`src/rtl/obi_sram_arbiter_if.sv`:
```
// Bundle of the core-side OBI instruction/data ports and the SRAM macro port
// served by obi_sram_arbiter. The slave modport is the arbiter's view; the
// master modport is the view of whatever drives the core requests and models the SRAM.
interface obi_sram_arbiter_if #(
  parameter int ADDR_W = 14
);
  logic              instr_req_i;
  logic              instr_gnt_o;
  logic [31:0]       instr_addr_i;
  logic              instr_rvalid_o;
  logic [31:0]       instr_rdata_o;

  logic              data_req_i;
  logic              data_gnt_o;
  logic [31:0]       data_addr_i;
  logic              data_we_i;
  logic [3:0]        data_be_i;
  logic [31:0]       data_wdata_i;
  logic              data_rvalid_o;
  logic [31:0]       data_rdata_o;

  logic              sram_cs_o;
  logic              sram_we_o;
  logic [3:0]        sram_be_o;
  logic [ADDR_W-1:0] sram_addr_o;
  logic [31:0]       sram_wdata_o;
  logic [31:0]       sram_rdata_i;

  modport slave (
    input  instr_req_i, instr_addr_i,
    input  data_req_i, data_addr_i, data_we_i, data_be_i, data_wdata_i,
    input  sram_rdata_i,
    output instr_gnt_o, instr_rvalid_o, instr_rdata_o,
    output data_gnt_o, data_rvalid_o, data_rdata_o,
    output sram_cs_o, sram_we_o, sram_be_o, sram_addr_o, sram_wdata_o
  );

  modport master (
    output instr_req_i, instr_addr_i,
    output data_req_i, data_addr_i, data_we_i, data_be_i, data_wdata_i,
    output sram_rdata_i,
    input  instr_gnt_o, instr_rvalid_o, instr_rdata_o,
    input  data_gnt_o, data_rvalid_o, data_rdata_o,
    input  sram_cs_o, sram_we_o, sram_be_o, sram_addr_o, sram_wdata_o
  );
endinterface

```
`src/rtl/obi_sram_arbiter.sv`:
```
// obi_sram_arbiter: shares one single-port synchronous SRAM (1-cycle read
// latency) between the core's instruction and data OBI ports. At most one
// grant per cycle; each port has a one-deep response pipeline.
// Optional feature macro: OBI_ARB_RR_EN -- round-robin on contention
// (default build: data port has fixed priority over instruction port).
module obi_sram_arbiter #(
  parameter logic [31:0] BASE_ADDR = 32'h0220_0000,
  parameter int          ADDR_W    = 14
) (
  input  logic           clk_i,
  input  logic           rst_ni,
  obi_sram_arbiter_if.slave bus
);

`ifdef OBI_ARB_RR_EN
  typedef enum logic {GRANT_INSTR = 1'b0, GRANT_DATA = 1'b1} grant_e;
  grant_e last_grant_q;
`endif

  logic        instr_gnt;
  logic        data_gnt;
  logic        data_wins;
  logic [31:0] sel_addr;

  logic        rvalid_instr_q;
  logic        rvalid_data_q;
  logic        resp_is_write_q;
  logic [31:0] instr_rdata_q;
  logic [31:0] data_rdata_q;
  logic [31:0] instr_rdata_now;
  logic [31:0] data_rdata_now;

  // Per-cycle arbitration; grants are held low throughout reset.
  always_comb begin
    data_wins = 1'b1;
`ifdef OBI_ARB_RR_EN
    if (bus.instr_req_i) data_wins = (last_grant_q == GRANT_INSTR);
`endif
    data_gnt  = rst_ni & bus.data_req_i & data_wins;
    instr_gnt = rst_ni & bus.instr_req_i & ~data_gnt;
  end

  // Drive the SRAM from whichever port won; out-of-window addresses simply wrap.
  always_comb begin
    sel_addr         = data_gnt ? bus.data_addr_i : bus.instr_addr_i;
    bus.sram_cs_o    = instr_gnt | data_gnt;
    bus.sram_we_o    = data_gnt & bus.data_we_i;
    bus.sram_addr_o  = ADDR_W'((sel_addr - BASE_ADDR) >> 2);
    bus.sram_wdata_o = data_gnt ? bus.data_wdata_i : 32'h0;
    if (data_gnt)       bus.sram_be_o = bus.data_be_i;
    else if (instr_gnt) bus.sram_be_o = 4'hF;
    else                bus.sram_be_o = 4'h0;
    bus.instr_gnt_o  = instr_gnt;
    bus.data_gnt_o   = data_gnt;
  end

  // Read data is only live in the rvalid cycle; otherwise present the held copy.
  always_comb begin
    instr_rdata_now    = rvalid_instr_q ? bus.sram_rdata_i : instr_rdata_q;
    if (!rvalid_data_q)      data_rdata_now = data_rdata_q;
    else if (resp_is_write_q) data_rdata_now = 32'h0;
    else                     data_rdata_now = bus.sram_rdata_i;
    bus.instr_rvalid_o = rvalid_instr_q;
    bus.data_rvalid_o  = rvalid_data_q;
    bus.instr_rdata_o  = instr_rdata_now;
    bus.data_rdata_o   = data_rdata_now;
  end

  // Response pipeline and held read data; reset discards any pending response.
  always_ff @(posedge clk_i or negedge rst_ni) begin
    if (!rst_ni) begin
      rvalid_instr_q  <= 1'b0;
      rvalid_data_q   <= 1'b0;
      resp_is_write_q <= 1'b0;
      instr_rdata_q   <= 32'h0;
      data_rdata_q    <= 32'h0;
    end else begin
      rvalid_instr_q  <= instr_gnt;
      rvalid_data_q   <= data_gnt;
      resp_is_write_q <= data_gnt & bus.data_we_i;
      if (rvalid_instr_q) instr_rdata_q <= instr_rdata_now;
      if (rvalid_data_q)  data_rdata_q  <= data_rdata_now;
    end
  end

`ifdef OBI_ARB_RR_EN
  // Remember the most recent winner so the other port wins the next contention.
  always_ff @(posedge clk_i or negedge rst_ni) begin
    if (!rst_ni)        last_grant_q <= GRANT_INSTR;
    else if (instr_gnt) last_grant_q <= GRANT_INSTR;
    else if (data_gnt)  last_grant_q <= GRANT_DATA;
  end
`endif

endmodule

```
`src/flat_wrapper.sv`:
```
// flat-port wrapper written by rule: the top's interface ports become plain ports
module obi_sram_arbiter_flat 
#(
  parameter logic [31:0] BASE_ADDR = 32'h0220_0000,
  parameter int          ADDR_W    = 14
)
  (clk_i, rst_ni, bus_instr_req_i, bus_instr_addr_i, bus_data_req_i, bus_data_addr_i, bus_data_we_i, bus_data_be_i, bus_data_wdata_i, bus_sram_rdata_i, bus_instr_gnt_o, bus_instr_rvalid_o, bus_instr_rdata_o, bus_data_gnt_o, bus_data_rvalid_o, bus_data_rdata_o, bus_sram_cs_o, bus_sram_we_o, bus_sram_be_o, bus_sram_addr_o, bus_sram_wdata_o);
  obi_sram_arbiter_if #(.ADDR_W(ADDR_W)) bus_i ();
  input  logic clk_i;
  input  logic rst_ni;
  input wire logic [$bits(bus_i.instr_req_i)-1:0] bus_instr_req_i;
  input wire logic [$bits(bus_i.instr_addr_i)-1:0] bus_instr_addr_i;
  input wire logic [$bits(bus_i.data_req_i)-1:0] bus_data_req_i;
  input wire logic [$bits(bus_i.data_addr_i)-1:0] bus_data_addr_i;
  input wire logic [$bits(bus_i.data_we_i)-1:0] bus_data_we_i;
  input wire logic [$bits(bus_i.data_be_i)-1:0] bus_data_be_i;
  input wire logic [$bits(bus_i.data_wdata_i)-1:0] bus_data_wdata_i;
  input wire logic [$bits(bus_i.sram_rdata_i)-1:0] bus_sram_rdata_i;
  output wire logic [$bits(bus_i.instr_gnt_o)-1:0] bus_instr_gnt_o;
  output wire logic [$bits(bus_i.instr_rvalid_o)-1:0] bus_instr_rvalid_o;
  output wire logic [$bits(bus_i.instr_rdata_o)-1:0] bus_instr_rdata_o;
  output wire logic [$bits(bus_i.data_gnt_o)-1:0] bus_data_gnt_o;
  output wire logic [$bits(bus_i.data_rvalid_o)-1:0] bus_data_rvalid_o;
  output wire logic [$bits(bus_i.data_rdata_o)-1:0] bus_data_rdata_o;
  output wire logic [$bits(bus_i.sram_cs_o)-1:0] bus_sram_cs_o;
  output wire logic [$bits(bus_i.sram_we_o)-1:0] bus_sram_we_o;
  output wire logic [$bits(bus_i.sram_be_o)-1:0] bus_sram_be_o;
  output wire logic [$bits(bus_i.sram_addr_o)-1:0] bus_sram_addr_o;
  output wire logic [$bits(bus_i.sram_wdata_o)-1:0] bus_sram_wdata_o;
  assign bus_i.instr_req_i = bus_instr_req_i;
  assign bus_i.instr_addr_i = bus_instr_addr_i;
  assign bus_i.data_req_i = bus_data_req_i;
  assign bus_i.data_addr_i = bus_data_addr_i;
  assign bus_i.data_we_i = bus_data_we_i;
  assign bus_i.data_be_i = bus_data_be_i;
  assign bus_i.data_wdata_i = bus_data_wdata_i;
  assign bus_i.sram_rdata_i = bus_sram_rdata_i;
  assign bus_instr_gnt_o = bus_i.instr_gnt_o;
  assign bus_instr_rvalid_o = bus_i.instr_rvalid_o;
  assign bus_instr_rdata_o = bus_i.instr_rdata_o;
  assign bus_data_gnt_o = bus_i.data_gnt_o;
  assign bus_data_rvalid_o = bus_i.data_rvalid_o;
  assign bus_data_rdata_o = bus_i.data_rdata_o;
  assign bus_sram_cs_o = bus_i.sram_cs_o;
  assign bus_sram_we_o = bus_i.sram_we_o;
  assign bus_sram_be_o = bus_i.sram_be_o;
  assign bus_sram_addr_o = bus_i.sram_addr_o;
  assign bus_sram_wdata_o = bus_i.sram_wdata_o;
  obi_sram_arbiter #(.BASE_ADDR(BASE_ADDR), .ADDR_W(ADDR_W)) u_core (.clk_i(clk_i), .rst_ni(rst_ni), .bus(bus_i));
endmodule
```
`config.mk`:
```
export PLATFORM = asap7
export DESIGN_NAME = obi_sram_arbiter_flat
export DESIGN_NICKNAME = d
export VERILOG_FILES = /design/src/rtl/obi_sram_arbiter_if.sv /design/src/rtl/obi_sram_arbiter.sv /design/src/flat_wrapper.sv
export SDC_FILE = /design/constraint.sdc
export NUM_CORES = 1
export LEC_CHECK = 0
export BUFFER_PORTS_ARGS = -buffer_cell BUFx2_ASAP7_75t_R
export CORE_UTILIZATION = 40
export CORNER = WC
export DETAILED_ROUTE_END_ITERATION = 12
export GPL_TIMING_DRIVEN = 0
export PLACE_DENSITY_LB_ADDON = 0.3
export SYNTH_ARGS = -nofsm -noshare
export SYNTH_HDL_FRONTEND = slang
export SYNTH_SLANG_ARGS = --single-unit
```
`constraint.sdc`:
```
# times in ps, capacitances in fF
create_clock -name clk_i -period 545 [get_ports clk_i]
set_input_delay 109 -clock clk_i [delete_from_list [all_inputs] [get_ports clk_i]]
set_output_delay 109 -clock clk_i [all_outputs]
set_load 2 [all_outputs]
```
==> results of run 1 <==
cells in the final DEF, fill, tap and decap left out:
| cell type | n |
|---|---|
| BUFx2 | 222 |
| AND3x1 | 80 |
| AO21x2 | 70 |
| DFFASRHQNx1 | 67 |
| TIEHIx1 | 67 |
| OAI21x1 | 64 |
| INVx1 | 34 |
| NAND2x2 | 31 |
| BUFx3 | 18 |
| BUFx4 | 9 |
| AO21x1 | 8 |
| BUFx6f | 7 |
| BUFx12f | 6 |
| AND2x2 | 5 |
| OA21x2 | 5 |
| INVx3 | 4 |
| BUFx4f | 4 |
| NAND2x1 | 2 |
| BUFx16f | 2 |
| INVx5 | 1 |
| BUFx10 | 1 |
| BUFx8 | 1 |
flip-flops by register name (all words and copies together), names as in the netlist:
name	cells
u_core.bus.data_rvalid_o	1
u_core.resp_is_write_q	1
u_core.instr_rdata_q	32
u_core.data_rdata_q	32
u_core.bus.instr_rvalid_o	1
report_power, final:
part / leakage (uW) / switching [uW] / internal, uW
Sequential: 0.153 / 9.93 / 112
Combinational: 0.762 / 59.2 / 61.3
Clock: 0.0282 / 40.7 / 38.9
routing by layer:
metal,vias up,share of wire (%),global-route usage [%]
M3,451,44,18.70
M7,-,0,0
M6,0,0,0
M1,1901,-,-
M5,0,5.6,3.974
M4,89,18,7.719
M2,2633,32,19.73
kinds of logic after synthesis:
kind of cell    after synthesis  share of synthesized area (%)
other cells                   1                        0.07324
buf+inv                      72                          10.60
flops                        67                          42.53
compound gates              147                          26.49
simple gates                118                          20.31
worst max path at each step:
stage / from / end / slack [ps] / cells past startpoint
after floorplan: rst_ni / bus_sram_addr_o[10] / 199 / 4
after global placement: rst_ni / bus_sram_addr_o[8] / -122 / 6
after detailed placement: rst_ni / bus_sram_addr_o[9] / 42 / 7
after CTS: rst_ni / bus_sram_addr_o[9] / 39 / 7
after global routing: rst_ni / bus_sram_addr_o[5] / 22 / 7
final: rst_ni / bus_sram_addr_o[9] / 36 / 7
critical path, stage by stage:
cell	delay, ps
BUFx3	52
BUFx16f	55
BUFx6f	40
BUFx4f	38
AND3x1	39
AO21x2	24
BUFx2	31
final cells by class:
cell class                      count  area share, %
Buffer                             36          5.623
Clock buffer                       13          1.729
Clock inverter                      3         0.2969
Inverter                           36          1.956
Multi-Input combinational cell    265          33.48
Sequential cell                    67          30.42
Tap cell                           88          3.074
Tie cell                           67          3.510
Timing Repair Buffer              221          19.91
through the flow:
stage,setup slack [ps],power [uW]
floorplan,198.7,197.8
global placement,-122.1,243.2
detailed placement,42.00,245.9
CTS,39.32,324.8
global route,22.35,334.9
finish,35.81,322.5
==> impl_metrics.csv, run 1 <==
group,metric,value,unit
logic_synthesis,netlist_instances,405,
critical_path,r2r_start,"u_core.bus.data_rvalid_o",
logic_synthesis,syn_area,59.72,um2
logic_synthesis,syn_avg_cell_area,0.1475,um2
finish,final_area,83.49,um2
timing,tightest_slew,92.85,ps
finish,drive_above_1_share,54.52,%
finish,utilization,57.84,%
die,coreArea,144.3,um2
clocking,clk_latency,91,ps
critical_path,critPathRequiredTime,436,ps
logic_synthesis,yosysMostFrequentCell,"AND3x1",
die,die_w,14.22,um
grt,grt_usage,10.11,%
logic_synthesis,synth.largest_area_cell,"DFFASRHQNx1",
clocking,postCtsSetupBuffers,0,
clocking,cts_buffer_depth,2,
drt,dr_wl_m3,728,um
timing,drv_slew,0,
drt,drcViolationCount,0,
timing,relSlewSlack,70.99,%
grt,grt_pass1_wl,2.508,mm
timing,finalSetupTns,0,ps
drt,m4_length,296,um
die,initial_core_util,41.37,%
place,routabilityCongestion,0.6889,
drt,avgRoutedWirePerCell,2.074,um
logic_synthesis,async_flop_share,100.0,%
grt,grt_max_degree,31,
clocking,cts_made_buffers,9,
pwr,p_leak,0.9438,uW
clocking,cts_root_buf,"BUFx4",
timing,rsz0062_at_grt,"false",
logic_synthesis,synthFlopType,"DFFASRHQNx1",
clocking,clock-sinks,67,
place,placed_area,81.79,um2
critical_path,crit_fanout,24,
clocking,cts-resized-gates,0,
drt,finalWirelength,1.651,mm
die,rows,44,
drt,num_vias,5074,
die,dieArea,202.2,um2
drt,dr.pass1.iters,3,
place,dp_cells,780,
hold_path,hold_path.class,"in -> async",
finish,fin_cells,796,
timing,max_freq,1964,MHz
grt,grt_pass1_vias,4954,
logic_synthesis,synth_common_cells,"AND3x1 (80), AO21x2 (70), DFFASRHQNx1 (67)",
clocking,cts_max_level,3,
clocking,cts_tree,"done",
critical_path,r2r-end,"u_core.data_rdata_q[3]",
finish,num-fill-cells,754,
place,portBuffers,219,
logic_synthesis,ys_top_cells_by_area,"DFFASRHQNx1 (43%), OAI21x1 (13%), AO21x2 (12%)",
pwr,power.density,3863,mW/mm2
logic_synthesis,synth.distinct_cells,17,
finish,multi_input_area,27.95,um2
critical_path,rrSetupSlack,250,ps
timing,fin_skew,6.592,ps
clocking,hold_buffers,0,
drt,drt-initial-drc-count,72,
die,num_io_pins,257,
logic_synthesis,synth.yosys.seq_area_share,42.53,%
place,hpwl,1.361,mm
logic_synthesis,synth-seq-cells,67,
critical_path,reg2regPathDepth,4,
logic_synthesis,ys_warn_count,1,
finish,seqCellArea,25.40,um2
logic_synthesis,synth_top_area_share,42.53,%
clocking,path_clk_slew,34,ps
critical_path,critPathLaunchType,"input port",
timing,finalHoldViolations,0,
timing,fin_crit_sh,93.43,%
critical_path,cp.arrival,400,ps
finish,nets,840,
timing,finalSetupViolCount,0,
run,max_cap_viol_count,0,
die,die_y,14.22,um
pwr,ir_drop,1285,uV
critical_path,end_kind,"output port",
drt,routed_via_density,6.374,
timing,period_needed,509.2,ps
critical_path,critical_path_class,"in -> out",
grt,gr-total-overflow,0,
finish,n_antenna_cell,0,
timing,whs,16.65,ps
drt,antenna_left,0,
outcome,outcome,"complete, no violations",
finish,synthToLayoutAreaGrowth,39.79,%
drt,m2Wirelength,533,um
No activity file was read; power rests on OpenSTA's default activity.
==> inputs of run 2 (changes only) <==
- CTS_BUF_LIST: unset -> BUFx16f_ASAP7_75t_R
==> run 2 against run 1 <==
Net effect:
- critical path depth did not move
- global-route usage hardly changed
- cell count stayed put
- clock skew decreased by 2.2 ps
- clock power increased by 78%
- sequential cell count unchanged
- setup slack better by 0.44 ps
- register-to-register slack about the same
- sequential share of layout area shrank 0.59 points
- largest cell class unchanged
- routed wire length fell by 0.30%
- total power rose by 20%
- largest power group is now clock
==> impl_metrics.csv, run 2 (synthesized netlist as in run 1, its figures left out) <==
group,metric,value,unit
die,coreArea,144.3,um2
timing,period_needed,508.8,ps
timing,rsz0062_at_grt,"false",
die,rows,44,
critical_path,cp_top_family,"buffers and inverters",
critical_path,crit_start,"rst_ni",
drt,m4_length,291,um
clocking,clock-sinks,67,
timing,finalSetupTns,0,ps
drt,finalWirelength,1.646,mm
place,routabilityCongestion,0.6889,
timing,finalHoldViolations,0,
place,portBuffers,219,
timing,fin_crit_sh,93.35,%
pwr,p_switching,119.6,uW
finish,nets,840,
run,max_cap_viol_count,0,
pwr,ir_drop,1660,uV
timing,relSlewSlack,70.97,%
critical_path,path_buf_inv,5,
grt,grt_max_degree,31,
critical_path,r2r_start,"u_core.bus.data_rvalid_o",
finish,reg.largest.list,"u_core.data_rdata_q (32), u_core.instr_rdata_q (32)",
grt,grt_pass1_vias,4969,
timing,drv_slew,0,
critical_path,slowest_delay,55,ps
critical_path,critPathRequiredTime,436,ps
clocking,hold_buffers,0,
place,pre_cts_slack,42.00,ps
grt,grt_usage,10.08,%
clocking,clk_latency,64,ps
drt,routed_via_density,6.381,
pwr,intPower,265.5,uW
clocking,cts_max_level,3,
critical_path,critical_path_class,"in -> out",
die,dieArea,202.2,um2
grt,gr-total-overflow,0,
clocking,postCtsSetupBuffers,0,
timing,tightest_slew,92.90,ps
hold_path,hold_path.class,"in -> async",
pwr,power_frac_clock,36.8,%
timing,max_freq,1966,MHz
place,placed_area,81.79,um2
place,hpwl,1.361,mm
drt,dr_wl_m3,734,um
critical_path,cp.arrival,400,ps
drt,antenna_left,0,
timing,setup_slack,36.25,ps
pwr,seq_power_share,31.8,%
drt,drcViolationCount,0,
pwr,p_sw_share,30.98,%
drt,num_vias,5079,
grt,grt_pass1_wl,2.509,mm
finish,seqCellArea,25.40,um2
finish,final_common_cell,"BUFx2",
critical_path,end_kind,"output port",
clocking,cts_buffer_depth,2,
drt,top_layer,"M5",
die,die_w,14.22,um
critical_path,rrSetupSlack,251,ps
clocking,cts_tree,"done",
pwr,power.density,4535,mW/mm2
drt,m2Wirelength,532,um
clocking,path_clk_slew,14,ps
drt,dr.pass1.iters,2,
clocking,cts_made_buffers,9,
finish,multi_input_area,27.95,um2
critical_path,slowest_stage,"BUFx16f",
clocking,cts-resized-gates,0,
die,initial_core_util,41.37,%
critical_path,critPathLaunchType,"input port",
critical_path,cp_cell_sequence,"BUFx3, BUFx16f, BUFx6f, BUFx4f, AND3x1, AO21x2, BUFx2",
finish,final_area,85.13,um2
finish,synthToLayoutAreaGrowth,42.55,%
drt,drt-initial-drc-count,87,
finish,drive_above_1_share,54.24,%
drt,avgRoutedWirePerCell,2.068,um
finish,num-fill-cells,744,
clocking,cts_root_buf,"BUFx16f",
outcome,outcome,"complete, no violations",
critical_path,crit_fanout,24,
finish,final_cell_mix,"BUFx2 (220), AND3x1 (80), AO21x2 (70)",
finish,n_antenna_cell,0,
die,num_io_pins,257,
pwr,p_leak,0.9852,uW
pwr,p_comb_share,31.4,%
timing,fin_skew,4.389,ps
timing,finalSetupViolCount,0,
die,die_y,14.22,um
run 2: cell count changes in the layout (fill, tap and decap cells not counted), sizes merged:
cell	change
INV	+4
BUF	-4
run 2: per-layer routing:
layer	global-route usage, %	vias up
M1	-	1901
M2	19.78	2651
M3	18.67	441
M4	7.057	86
M5	4.413	0
M6	0	0
M7	0	-
run 2: path summary, 6_finish.rpt:
| check | endpoint | cells after the start |
|---|---|---|
| max | bus_sram_addr_o[9] | 7 |
| min | u_core.data_rdata_q[9] | 1 |
| max reg2reg | u_core.data_rdata_q[3] | 4 |
| min reg2reg | u_core.instr_rdata_q[17] | 1 |
| max in group asynchronous | u_core.instr_rdata_q[31] | 2 |
| min in group clk_i | u_core.resp_is_write_q | 2 |
run 2: power by group through the flow:
stage / clock (uW) / sequential (uW) / combinational (uW)
after floorplan: 0 / 123 / 75.0
after global placement: 0 / 124 / 120
after detailed placement: 0 / 124 / 122
after CTS: 144 / 123 / 122
after global routing: 148 / 124 / 127
final: 142 / 123 / 121
run 2: cell type report:
type	instances	area share [%]
clock buffers	9	3.391
repair buffers	221	19.52
inverters	36	1.918
multi-input cells	265	32.83
flip-flops and latches	67	29.83
clock inverters	7	0.5309
tie cells	67	3.442
well taps	88	3.014
plain buffers	36	5.515
run 2: stage by stage:
stage               utilization [%]  std cells  total power [uW]  hold WS, ps
finish                        58.98        796             386.0        52.27
global route                  58.98        796             398.9        51.60
CTS                           58.98        796             388.7        50.60
detailed placement            56.67        780             245.9        86.78
global placement              56.21        778             243.2        85.94
floorplan                         -        471             197.8        80.75
==> inputs of run 3 (changes only) <==
==> constraint.sdc (replaced) <==
# times in ps, capacitances in fF
create_clock -name clk_i -period 545 [get_ports clk_i]
set_input_delay 54.5 -clock clk_i [delete_from_list [all_inputs] [get_ports clk_i]]
set_output_delay 54.5 -clock clk_i [all_outputs]
set_load 2 [all_outputs]
==> run 3 against run 2 <==
Net effect:
- register-to-register slack hardly changed
- sequential power hardly changed
- cell count is 0.13% higher
- total power hardly changed
- largest power group unchanged
- global-route usage stayed put
- highest routed layer unchanged
- sequential cell count stayed put
==> impl_metrics.csv, run 3 (synthesized netlist as in run 1, its figures left out) <==
group,metric,value,unit
outcome,outcome,"complete, no violations",
pwr,power_frac_clock,36.8,%
critical_path,critPathRequiredTime,491,ps
grt,grt_pass1_wl,2.510,mm
finish,nets,841,
timing,relSlewSlack,70.96,%
critical_path,slowest_stage,"BUFx16f",
finish,reg.largest.list,"u_core.data_rdata_q (32), u_core.instr_rdata_q (32)",
drt,dr.pass1.iters,2,
grt,grt_usage,10.08,%
timing,finalSetupViolCount,0,
critical_path,critPathLaunchType,"input port",
die,dieArea,202.2,um2
timing,drv_slew,0,
timing,fin_skew,4.381,ps
pwr,seq_power_share,31.8,%
place,hpwl,1.361,mm
drt,finalWirelength,1.646,mm
die,coreArea,144.3,um2
drt,num_vias,5073,
drt,drcViolationCount,0,
finish,final_area,85.21,um2
timing,finalHoldViolations,0,
clocking,cts_max_level,3,
pwr,p_sw_share,30.99,%
pwr,p_switching,119.7,uW
die,rows,44,
die,num_io_pins,257,
drt,routed_via_density,6.365,
critical_path,path_buf_inv,6,
place,placed_area,81.79,um2
place,portBuffers,219,
place,pre_cts_slack,151.0,ps
timing,fin_crit_sh,78.08,%
critical_path,crit_fanout,24,
timing,period_needed,425.5,ps
pwr,power.density,4533,mW/mm2
grt,grt_max_degree,31,
clocking,hold_buffers,1,
finish,n_antenna_cell,0,
critical_path,critical_path_class,"in -> out",
drt,avgRoutedWirePerCell,2.065,um
grt,grt_pass1_vias,4972,
critical_path,cp_common_cell,"BUFx2",
timing,tightest_slew,92.92,ps
clocking,path_clk_slew,15,ps
pwr,intPower,265.5,uW
hold_path,hold_path.class,"in -> reg",
critical_path,slowest_delay,53,ps
die,initial_core_util,41.37,%
clocking,cts_tree,"done",
timing,rsz0062_at_grt,"false",
critical_path,cp.arrival,371,ps
finish,final_cell_mix,"BUFx2 (221), AND3x1 (80), AO21x2 (70)",
clocking,postCtsSetupBuffers,0,
pwr,p_leak,0.9862,uW
pwr,ir_drop,1666,uV
clocking,clock-sinks,67,
timing,max_freq,2350,MHz
pwr,p_comb_share,31.4,%
critical_path,cp_top_family,"buffers and inverters",
critical_path,cp_cell_sequence,"BUFx2, BUFx3, BUFx16f, BUFx6f, BUFx4f, AND3x1, AO21x2, BUFx2",
place,routabilityCongestion,0.6889,
finish,synthToLayoutAreaGrowth,42.67,%
clocking,cts_made_buffers,9,
clocking,cts-resized-gates,0,
clocking,clk_latency,64,ps
grt,gr-total-overflow,0,
critical_path,end_kind,"output port",
finish,final_common_cell,"BUFx2",
drt,drt-initial-drc-count,91,
clocking,cts_buffer_depth,2,
finish,drive_above_1_share,54.30,%
clocking,cts_root_buf,"BUFx16f",
drt,antenna_left,0,
run,max_cap_viol_count,0,
die,die_w,14.22,um
timing,setup_slack,119.5,ps
die,die_y,14.22,um
==> run 3: cell types whose count changed in the layout (fill, tap and decap cells not counted), sizes merged <==
| cell | before | now |
|---|---|---|
| BUF | 266 | 267 |
==> run 3: final cells by class <==
type	instances	area, um2
Sequential cell	67	25.40
Multi-Input combinational cell	265	27.95
Clock buffer	9	2.887
Buffer	36	4.695
Inverter	36	1.633
Tie cell	67	2.931
Tap cell	88	2.566
Clock inverter	7	0.4520
Fill cell	746	59.14
Timing Repair Buffer	222	16.69
==> run 3: path summary, 6_finish.rpt <==
kind,start,to,slack [ps],cells past startpoint
max,rst_ni,bus_sram_addr_o[9],119,8
min,bus_data_we_i,u_core.resp_is_write_q,20,2
max reg2reg,u_core.bus.data_rvalid_o,u_core.data_rdata_q[3],251,4
min reg2reg,u_core.instr_rdata_q[17],u_core.instr_rdata_q[17],86,1
max in group asynchronous,rst_ni,u_core.instr_rdata_q[31],430,3
min in group asynchronous,rst_ni,u_core.data_rdata_q[9],21,2
==> run 3: routing by layer <==
| metal | global-route usage [%] | routed length [um] |
|---|---|---|
| M2 | 19.76 | 525 |
| M3 | 18.67 | 734 |
| M4 | 7.077 | 297 |
| M5 | 4.413 | 89 |
| M6 | 0 | 0 |
| M7 | 0 | 0 |
==> run 3: metrics by stage <==
step	total power, uW	util [%]	instances	setup TNS (ps)	hold slack (ps)
final	386.2	59.03	797	0	20.06
after global routing	399.0	59.03	797	0	19.13
after CTS	388.8	59.03	797	0	18.18
after detailed placement	245.9	56.67	780	0	66.47
after global placement	243.2	56.21	778	-196.9	85.94
after floorplan	197.8	-	471	0	26.25
==> run 3: power groups by stage <==
stage	Combinational, uW	Sequential (uW)	Clock, uW
floorplan	75.0	123	0
global placement	120	124	0
finish	121	123	142
detailed placement	122	124	0
global route	127	124	148
CTS	122	123	144
